==> config.mk <==
export PLATFORM = asap7
export DESIGN_NAME = unified_mem_arbiter
export DESIGN_NICKNAME = d
export VERILOG_FILES = /design/src/rtl/unified_mem_arbiter.sv
export SDC_FILE = /design/constraint.sdc
export NUM_CORES = 1
export LEC_CHECK = 0
export ABC_AREA = 0
export BUFFER_PORTS_ARGS = -buffer_cell BUFx2_ASAP7_75t_R
export CAP_MARGIN = 10
export CORE_AREA = 1 1 13.1 13.3
export CORNER = TC
export CTS_CLUSTER_DIAMETER = 15
export DETAILED_ROUTE_END_ITERATION = 8
export DIE_AREA = 0 0 14.1 14.3
export PLACE_DENSITY = 0.87
export SKIP_LAST_GASP = 1
export SYNTH_ARGS = -nofsm -noshare
export SYNTH_HDL_FRONTEND = slang
export SYNTH_SLANG_ARGS = --single-unit
==> constraint.sdc <==
# times in ps, capacitances in fF
create_clock -name clk -period 680 [get_ports clk]
set_input_delay 102 -clock clk [delete_from_list [all_inputs] [get_ports clk]]
set_output_delay 102 -clock clk [all_outputs]
set_load 2 [all_outputs]
==> src/rtl/unified_mem_arbiter.sv <==
// Shares one single-port synchronous SRAM between the instruction and data request ports.
module unified_mem_arbiter #(
    parameter int unsigned AW   = 14,
    parameter int unsigned DW   = 32,
    parameter int unsigned WAIT = 0,
    parameter int unsigned PRIO = 0
) (
    input  logic             clk,
    input  logic             rst,
    input  logic             im_req,
    input  logic [AW-1:0]    im_addr,
    output logic [DW-1:0]    im_rdata,
    output logic             im_valid,
    output logic             im_stall,
    input  logic             dm_req,
    input  logic [DW/8-1:0]  dm_we,
    input  logic [AW-1:0]    dm_addr,
    input  logic [DW-1:0]    dm_wdata,
    output logic [DW-1:0]    dm_rdata,
    output logic             dm_valid,
    output logic             dm_stall,
    output logic             mem_cs,
    output logic             mem_oe,
    output logic [DW/8-1:0]  mem_web,
    output logic [AW-1:0]    mem_a,
    output logic [DW-1:0]    mem_di,
    input  logic [DW-1:0]    mem_do
);

    localparam int unsigned BW = DW / 8;
    localparam int unsigned CW = (WAIT > 0) ? $clog2(WAIT + 1) : 1;

    typedef enum logic [1:0] {
        S_IDLE  = 2'd0,
        S_ISSUE = 2'd1,
        S_WAIT  = 2'd2
    } state_t;

    state_t          state_q,    state_d;
    logic            gnt_dm_q,   gnt_dm_d;
    logic            rd_q,       rd_d;
    logic [CW-1:0]   cnt_q,      cnt_d;
    logic            rr_dm_q,    rr_dm_d;
    logic            im_valid_q, im_valid_d;
    logic            dm_valid_q, dm_valid_d;
    logic [DW-1:0]   im_rdata_q, im_rdata_d;
    logic [DW-1:0]   dm_rdata_q, dm_rdata_d;
    logic            mem_cs_q,   mem_cs_d;
    logic            mem_oe_q,   mem_oe_d;
    logic [BW-1:0]   mem_web_q,  mem_web_d;
    logic [AW-1:0]   mem_a_q,    mem_a_d;
    logic [DW-1:0]   mem_di_q,   mem_di_d;

    logic im_elig;
    logic dm_elig;
    logic pick_dm;

    // A port whose completion pulse is high this cycle is holding a stale request.
    assign im_elig = im_req & ~im_valid_q;
    assign dm_elig = dm_req & ~dm_valid_q;

    // Winner selection: fixed DM priority, or alternate against the last grant on a tie.
    always_comb begin
        pick_dm = dm_elig;
        if (im_elig && dm_elig) begin
            pick_dm = (PRIO == 0) ? 1'b1 : ~rr_dm_q;
        end
    end

    // Next-state and next-output logic for the access sequencer.
    always_comb begin
        state_d    = state_q;
        gnt_dm_d   = gnt_dm_q;
        rd_d       = rd_q;
        cnt_d      = cnt_q;
        rr_dm_d    = rr_dm_q;
        im_valid_d = 1'b0;
        dm_valid_d = 1'b0;
        im_rdata_d = im_rdata_q;
        dm_rdata_d = dm_rdata_q;
        mem_cs_d   = mem_cs_q;
        mem_oe_d   = mem_oe_q;
        mem_web_d  = mem_web_q;
        mem_a_d    = mem_a_q;
        mem_di_d   = mem_di_q;

        case (state_q)
            S_IDLE: begin
                if (im_elig || dm_elig) begin
                    gnt_dm_d = pick_dm;
                    rr_dm_d  = pick_dm;
                    mem_cs_d = 1'b1;
                    state_d  = S_ISSUE;
                    if (pick_dm) begin
                        mem_a_d = dm_addr;
                    end else begin
                        mem_a_d = im_addr;
                    end
                    if (pick_dm && (dm_we != '0)) begin
                        rd_d      = 1'b0;
                        mem_oe_d  = 1'b0;
                        mem_web_d = ~dm_we;
                        mem_di_d  = dm_wdata;
                    end else begin
                        rd_d      = 1'b1;
                        mem_oe_d  = 1'b1;
                        mem_web_d = {BW{1'b1}};
                    end
                end
            end
            S_ISSUE: begin
                mem_cs_d  = 1'b0;
                mem_web_d = {BW{1'b1}};
                cnt_d     = CW'(WAIT);
                state_d   = S_WAIT;
            end
            S_WAIT: begin
                if (cnt_q == '0) begin
                    state_d  = S_IDLE;
                    mem_oe_d = 1'b0;
                    if (gnt_dm_q) begin
                        dm_valid_d = 1'b1;
                        if (rd_q) begin
                            dm_rdata_d = mem_do;
                        end
                    end else begin
                        im_valid_d = 1'b1;
                        im_rdata_d = mem_do;
                    end
                end else begin
                    cnt_d = cnt_q - CW'(1);
                end
            end
            default: begin
                state_d = S_IDLE;
            end
        endcase
    end

    // State and output registers with synchronous reset.
    always_ff @(posedge clk) begin
        if (rst) begin
            state_q    <= S_IDLE;
            gnt_dm_q   <= 1'b0;
            rd_q       <= 1'b0;
            cnt_q      <= '0;
            rr_dm_q    <= 1'b0;
            im_valid_q <= 1'b0;
            dm_valid_q <= 1'b0;
            im_rdata_q <= '0;
            dm_rdata_q <= '0;
            mem_cs_q   <= 1'b0;
            mem_oe_q   <= 1'b0;
            mem_web_q  <= {BW{1'b1}};
            mem_a_q    <= '0;
            mem_di_q   <= '0;
        end else begin
            state_q    <= state_d;
            gnt_dm_q   <= gnt_dm_d;
            rd_q       <= rd_d;
            cnt_q      <= cnt_d;
            rr_dm_q    <= rr_dm_d;
            im_valid_q <= im_valid_d;
            dm_valid_q <= dm_valid_d;
            im_rdata_q <= im_rdata_d;
            dm_rdata_q <= dm_rdata_d;
            mem_cs_q   <= mem_cs_d;
            mem_oe_q   <= mem_oe_d;
            mem_web_q  <= mem_web_d;
            mem_a_q    <= mem_a_d;
            mem_di_q   <= mem_di_d;
        end
    end

    assign im_rdata = im_rdata_q;
    assign im_valid = im_valid_q;
    assign dm_rdata = dm_rdata_q;
    assign dm_valid = dm_valid_q;
    assign mem_cs   = mem_cs_q;
    assign mem_oe   = mem_oe_q;
    assign mem_web  = mem_web_q;
    assign mem_a    = mem_a_q;
    assign mem_di   = mem_di_q;

    // Stalls reflect a pending request that has not completed this cycle.
    assign im_stall = im_req & ~im_valid_q;
    assign dm_stall = dm_req & ~dm_valid_q;

endmodule

==> results of run 1 <==
## cells by family after synthesis
kind of cell | count (synthesis)
DFF | 122
AOI/OAI and AO/OA | 181
and+or+nand+nor | 97
buffers and inverters | 188
## area by class of cell
cell class,instances,area (µm²),area share [%]
repair buffers,221,16.1,16.9
flip-flops and latches,122,35.6,37.3
clock inverters,2,0.146,0.153
multi-input cells,278,29.9,31.4
inverters,125,5.50,5.76
clock buffers,30,5.42,5.69
well taps,90,2.62,2.75
## metal layers
layer,up-vias,track usage [%],wire length [µm]
M7,-,0,0
M6,0,0,0
M5,0,4.83,112
M4,137,5.21,235
M3,531,20.4,842
M2,3245,22.6,609
M1,2429,-,-
## per-stage QoR
step	area (µm²)	utilization (%)
2_1_floorplan	76.3	-
6_report	95.4	65.2
3_5_place_dp	89.8	61.4
4_1_cts	95.4	65.2
3_3_place_gp	89.8	61.4
5_1_grt	95.4	65.2
## cells in the final DEF (no fill, tap or decap)
| cell | Yosys | routed |
|---|---|---|
| BUFx24 | 0 | 1 |
| AO221x1 | 1 | 1 |
| AND2x2 | 3 | 3 |
| BUFx4f | 2 | 5 |
| OR2x2 | 1 | 1 |
| AO21x1 | 61 | 61 |
| NOR2x1 | 3 | 3 |
| OR4x1 | 34 | 34 |
| AND3x1 | 16 | 16 |
| AOI221x1 | 1 | 1 |
| BUFx4 | 0 | 1 |
| OAI21x1 | 1 | 1 |
| OR5x1 | 32 | 32 |
| INVx3 | 0 | 2 |
| AOI22x1 | 5 | 5 |
| BUFx3 | 19 | 2 |
| INVx2 | 2 | 2 |
| DFFHQNx1 | 122 | 121 |
| NAND2x2 | 1 | 1 |
| BUFx2 | 38 | 222 |
| NAND2x1 | 3 | 3 |
| BUFx10 | 0 | 20 |
| AND4x1 | 3 | 3 |
| INVx1 | 123 | 123 |
| OA211x2 | 111 | 111 |
| AO31x2 | 1 | 1 |
| DFFHQNx2 | 0 | 1 |
| NOR3x2 | 1 | 1 |
## power by group
part           internal (mW)  leakage [nW]  switching, mW
registers              0.233          27.2        0.00811
clock network          0.160          8.01         0.0837
logic                 0.0420          54.4         0.0459
total                  0.435          89.6          0.138
## cell usage after synthesis, drive strengths merged
| cell | instances |
|---|---|
| AND3 | 16 |
| AO221 | 1 |
| AOI221 | 1 |
| AO21 | 61 |
| AOI22 | 5 |
| DFFHQN | 122 |
| NAND2 | 4 |
| OR2 | 1 |
| AO31 | 1 |
| INV | 125 |
| NOR2 | 3 |
| OR5 | 32 |
| AND4 | 3 |
| BUF | 63 |
| OR4 | 34 |
| OAI21 | 1 |
| OA211 | 111 |
| NOR3 | 1 |
| AND2 | 3 |
## state kept, by name, summed over array words and instances, names as in the netlist
register  count
dm_valid      1
im_valid      1
rd_q          1
mem_oe        1
dm_rdata     32
state_q       2
mem_cs        1
mem_web       4
gnt_dm_q      1
mem_a        14
im_rdata     32
mem_di       32
## worst register-to-register path, stage delays in order (launching register included)
cell	delay, ps
DFFHQNx2	136
AND4x1	164
NAND2x2	79
OA211x2	72
## worst paths after layout
kind / startpoint / endpoint / slack [ps]
hold / removal: dm_we[0] / mem_web[0] / 33
setup reg to reg: state_q[1] / mem_di[4] / 221
setup / recovery: state_q[1] / mem_di[4] / 221
hold reg to reg: mem_web[1] / mem_web[1] / 53
==> run metrics, run 1 <==
status finished, final reports clean; P_leak 89.6 nW; synthesized area 76.3 µm²; worst path buffer plus inverter count 0; WP data required 753 ps; Horiz. Die Dim 14.1 µm; Tot Pwr 573 µW; Setup WS post-layout 221 ps; crit path cell chain AND4x1 -> NAND2x2 -> OA211x2; clk buf depth 2; RSZ-0062 raised after global routing no; XOR/XNOR share of the synthesized area 0%; Crit Path Category reg -> reg; DRC errors left 0; post-synthesis simple-gate area fraction 13.4%; Slew @ Worst Pin 276 ps; Non-Filler Instances slightly below 900; dpl cells 836; Final period util 67.5%; synth-to-layout area growth 25.0%; pre-CTS WS ~220 ps; Clock Skew about 4.4 ps; CTS root buffer BUFx4; Avg Cell Area, Syn between 0.1 and 0.15 µm²; worst-path maximum fanout just over 70; routability congestion estimate from global placement 0.582; num rows 45; Setup Buffers After CTS 0; max-cap viol count 0; 1st-pass router iterations 4; Die Y 14.3 µm; post-synthesis sequential area ratio 46.7%; HP Class in -> reg; initial cell density of the core 52.1%; CTS resizes 0; CP startpoint kind register; IO Port Bufs 219; detailed-route vias per instance 7.31; Arr. time, crit path roughly 530 ps; largest net degree at the start of global routing 81; Ant. Diodes 0; DR vias between 6000 and 7000; Routed Antenna Nets 0; Iter 0 DRT Violations 199; Crit path max-delay family simple AND/OR/NAND/NOR gates; CTS tree done; Final Hold Vio Count 0; worst reg-to-reg path cell count 3; CP endpoint kind register; Syn. warnings 1; FF+latch count, synth 122; Hold Path Stages 2; Max H-tree Level 4; Crit path depth 3; vias in the first global route 5993; post-synth cell types 24; Synth top area share 46.7%; CORE AREA around 150 µm²; final setup vio count 0; CTS clk-pin slew, worst paths around 14 ps; post-synthesis compound-gate area fraction 25.9%; DR WL/cell between 2 and 2.5 µm; synth top area cells DFFHQNx1, OA211x2, INVx1; Clock Latency Late Sink 81 ps; CTS sink count 122; CP max stage delay 156 ps; Layout fillers just over 700; setup TNS 0 ps; first-pass GRT wire length 2840 µm; hold buffer count at CTS 0; Pwr Density 6010 nW/µm²; GRT Total Usage 10.8%; fraction of layout cells with a size suffix above 1 about half; minimum clock period 459 ps; syn nets 688; fin nets 865; Slew HR between 10% and 20%; post-synthesis adder-cell area fraction 0%; peak supply drop roughly 2.2 mV; leading area contributor after synthesis DFFHQNx1; max frequency 2180 MHz; boundary pin count 220; detailed-route wire length 1800 µm; Post-Synthesis Cells just under 600; dpl hpwl between 1000 and 1500 µm; hold slack final 33.5 ps; die area ~200 µm²; Worst path slowest cell AND4x1; largest family of logic cells by synthesized area compound AO/OA/AOI/OAI gates; total grt overflow 0; final slew viol count 0; Inserted Clock Buffers 17
No activity file was read; power rests on OpenSTA's default activity.
==> run 2: changes to the inputs <==
Settings changed: CORE_AREA 1 1 13.1 13.3 to 1 1 14 14.2, DIE_AREA 0 0 14.1 14.3 to 0 0 15 15.2, PLACE_DENSITY 0.87 to 0.8.
Clock period 680 ps to 380 ps, I/O delays scaled along.
==> run metrics, run 2 (synthesis results as in run 1) <==
Setup Buffers After CTS 0; Iter 0 DRT Violations 260; Pwr Density 10900 nW/µm²; WP data required approximately 320 ps; CP endpoint kind output port; vias in the first global route 5879; status finished, final reports clean; Final Hold Vio Count 0; CORE AREA 168 µm²; CTS root buffer BUFx4; synth-to-layout area growth 27.8%; Max H-tree Level 4; CTS resizes 0; Horiz. Die Dim 15 µm; Ant. Diodes 0; Seq. cell area 35.6 µm²; CTS clk-pin slew, worst paths between 10 and 15 ps; 1st-pass router iterations 4; Inserted Clock Buffers 17; dpl hpwl 1280 µm; cell area after layout 97.5 µm²; P_leak 92.7 nW; DR vias around 6400; initial cell density of the core 45.4%; peak supply drop 3.88 mV; boundary pin count 220; num rows 48; RSZ-0062 raised after global routing no; max-cap viol count 0; Slew @ Worst Pin 255 ps; fraction of layout cells with a size suffix above 1 slightly below 50%; Slew HR around a fifth; WL M2 683 µm; routability congestion estimate from global placement roughly 0.56; largest net degree at the start of global routing 108; hold buffer count at CTS 5; clk buf depth 2; Clock Skew 5.45 ps; max frequency 2910 MHz; commonest non-fill, non-tap cells in the layout BUFx2, INVx1, DFFHQNx1; total grt overflow 0; worst-path maximum fanout 15; IO Port Bufs 219; multi-input logic area 29.9 µm²; Arr. time, crit path ~290 ps; CP startpoint kind register; final slew viol count 0; CTS tree done; Placement Cell Area a little over 90 µm²; detailed-route vias per instance 7.18; detailed-route wire length roughly 1900 µm; Layout fillers 870; die area 228 µm²; Final period util between 90% and 100%; M4 Routed Length 227 µm; Routed Antenna Nets 0; GRT Total Usage around a tenth; fin nets 883; DR WL/cell 2.09 µm; Crit Path Category reg -> out; first-pass GRT wire length 2910 µm; Die Y 15.2 µm; HP Class in -> reg; setup TNS 0 ps; Clock Latency Late Sink 83 ps; M3 WL post-DR roughly 830 µm; commonest non-fill, non-tap cell in the layout BUFx2; minimum clock period 343 ps; final setup vio count 0; CTS sink count 122; DRC errors left 0
==> run 2: cell types whose count changed in the layout (fill, tap and decap cells not counted), sizes merged <==
| cell | before | now |
|---|---|---|
| INV | 127 | 126 |
| BUF | 251 | 269 |
==> run 2: worst paths after layout <==
path                   start           end  depth (start not counted)  slack, ps
hold / removal           rst          rd_q                          2          4
setup reg to reg  state_q[0]  dm_rdata[26]                          4         88
hold reg to reg   mem_web[0]    mem_web[0]                          1         53
setup / recovery    dm_valid      dm_stall                          3         37
==> run 2: layer usage <==
metal  track usage [%]  share of wire [%]  vias to the layer above
M7                   0                  0                        -
M6                   0                  0                        0
M5                4.47                6.7                        0
M4                5.03                 12                      155
M3                18.0                 44                      511
M2                21.3                 37                     3266
M1                   -                  -                     2464
==> run 2: area by class of cell <==
type / count / area share, %
flip-flops and latches: 122 / 36.5
inverters: 125 / 5.64
clock inverters: 1 / 0.0748
multi-input cells: 278 / 30.7
repair buffers: 239 / 18.2
well taps: 96 / 2.87
clock buffers: 30 / 5.98
==> run 2: stage by stage <==
| stage | std cells | hold WS, ps | power [mW] | util [%] | setup slack (ps) |
|---|---|---|---|---|---|
| after detailed placement | 853 | 52.5 | 0.602 | 54.2 | 88.3 |
| after global placement | 853 | 52.8 | 0.602 | 54.2 | 91.3 |
| after floorplan | 588 | 50.6 | 0.556 | - | 156 |
| final | 891 | 4.43 | 1.06 | 58.0 | 36.7 |
| after global routing | 891 | 0.455 | 1.08 | 58.0 | 17.8 |
| after CTS | 889 | 0.570 | 1.06 | 57.9 | 32.3 |
==> run 2: critical path, stage by stage, from the launching register on <==
cell and delay [ps]:
DFFHQNx1 74, NAND2x1 70, INVx1 29, BUFx2 30
==> run 2: report_power, final <==
part	internal (mW)	total, mW	switching, mW	leakage [nW]
sequential	0.417	0.426	0.00874	27.2
combinational	0.0784	0.167	0.0886	56.8
clock	0.313	0.466	0.152	8.69
total	0.809	1.06	0.250	92.7
==> run 3: changes to the inputs <==
Settings changed: CELL_PAD_IN_SITES_DETAIL_PLACEMENT from default to 2, CELL_PAD_IN_SITES_GLOBAL_PLACEMENT from default to 2, CORE_AREA 1 1 14 14.2 to 1 1 17.7 17.9, DIE_AREA 0 0 15 15.2 to 0 0 18.7 18.9.
==> run metrics, run 3 (synthesis results as in run 1) <==
CTS resizes 0; 1st-pass router iterations 4; RR Endpoint dm_rdata[24]; worst-path maximum fanout 17; final setup vio count 0; max frequency 3340 MHz; minimum clock period between 200 and 300 ps; GRT Total Usage 7.67%; first-pass GRT wire length 3430 µm; Setup Buffers After CTS 0; Reg-to-Reg Start state_q[0]; Iter 0 DRT Violations 91; num rows 62; commonest non-fill, non-tap cell in the layout BUFx2; synth-to-layout area growth 28.7%; Final period util 78.9%; Clock Skew 5.72 ps; Ant. Diodes 0; RSZ-0062 raised after global routing no; Final Core Density 35.2%; die area 353 µm²; Horiz. Die Dim 18.7 µm; final slew viol count 0; total grt overflow 0; max-cap viol count 0; Routed Antenna Nets 0; CP endpoint kind output port; CORE AREA 278 µm²; routability congestion estimate from global placement 0.530; WP data required 323 ps; boundary pin count 220; vias in the first global route 6365; detailed-route vias per instance a little under 7; worst hold path endpoint rd_q; DR WL/cell 2.45 µm; hold buffer count at CTS 4; CTS tree done; Slew HR about 40%; Tot Pwr 1.03 mW; FF-to-FF setup slack 86 ps; Arr. time, crit path about 240 ps; status finished, final reports clean; fraction of layout cells with a size suffix above 1 49.4%; setup TNS 0 ps; detailed-route wire length 2260 µm; Max H-tree Level 4; DRC errors left 0; Clock Latency Late Sink 83 ps; largest net degree at the start of global routing 65; dpl hpwl about 1600 µm; CTS root buffer BUFx4; Hold Crit Start rst; DR vias 6377; fin nets just under 900; IO Port Bufs 219; CTS sink count 122; worst reg-to-reg path cell count 4; Hold Path Stages 2; initial cell density of the core 27.4%; Die Y between 15 and 20 µm; clk buf depth 2; peak supply drop 2.94 mV; HP Class in -> reg; CTS clk-pin slew, worst paths approximately 15 ps; Final Hold Vio Count 0; commonest non-fill, non-tap cells in the layout BUFx2, INVx1, DFFHQNx1; Crit Path Category reg -> out; Slew @ Worst Pin 193 ps; Inserted Clock Buffers 17; CP startpoint kind register; Pwr Density roughly 11000 nW/µm²; P_leak 92.2 nW
## run 3: power by group
| group | switching, mW | leakage [nW] | internal, mW |
|---|---|---|---|
| combinational | 0.0917 | 57.2 | 0.0788 |
| sequential | 0.00872 | 27.2 | 0.417 |
| clock | 0.159 | 7.82 | 0.278 |
| total | 0.259 | 92.2 | 0.773 |
## run 3: worst max-delay path, stage by stage (launching register included)
cell and delay (ps):
DFFHQNx1 53, BUFx3 36, NAND2x1 26, INVx1 17, BUFx2 26
## run 3: worst max-delay path by stage
stage	start	to	cells past startpoint
after floorplan	gnt_dm_q	dm_rdata[0]	4
after global placement	dm_req	gnt_dm_q	5
after global routing	dm_valid	dm_stall	4
after CTS	dm_valid	dm_stall	4
after detailed placement	dm_req	gnt_dm_q	5
final	dm_valid	dm_stall	4
## run 3: metrics by stage
stage | hold slack [ps] | setup WS (ps) | instance area, µm² | instances
2_1_floorplan | 50.6 | 156 | 76.3 | 588
3_3_place_gp | 52.4 | 87.8 | 92.0 | 882
3_5_place_dp | 52.7 | 87.5 | 92.0 | 882
4_1_cts | 1.81 | 76.9 | 97.7 | 916
5_1_grt | 0.153 | 65.9 | 98.1 | 922
6_report | 5.08 | 80.3 | 98.1 | 922
## run 3: area by class of cell
type | instances | area (µm²)
inverters | 125 | 5.50
fillers | 1642 | 180
repair buffers | 243 | 18.1
clock inverters | 3 | 0.219
well taps | 124 | 3.62
flip-flops and latches | 122 | 35.6
clock buffers | 27 | 5.16
multi-input cells | 278 | 29.9
## run 3: routing by layer
metal	global-route usage, %	wire length, µm
M6	0	0
M2	16.4	893
M3	15.2	1060
M5	2.51	105
M7	0	0
M4	3.53	195
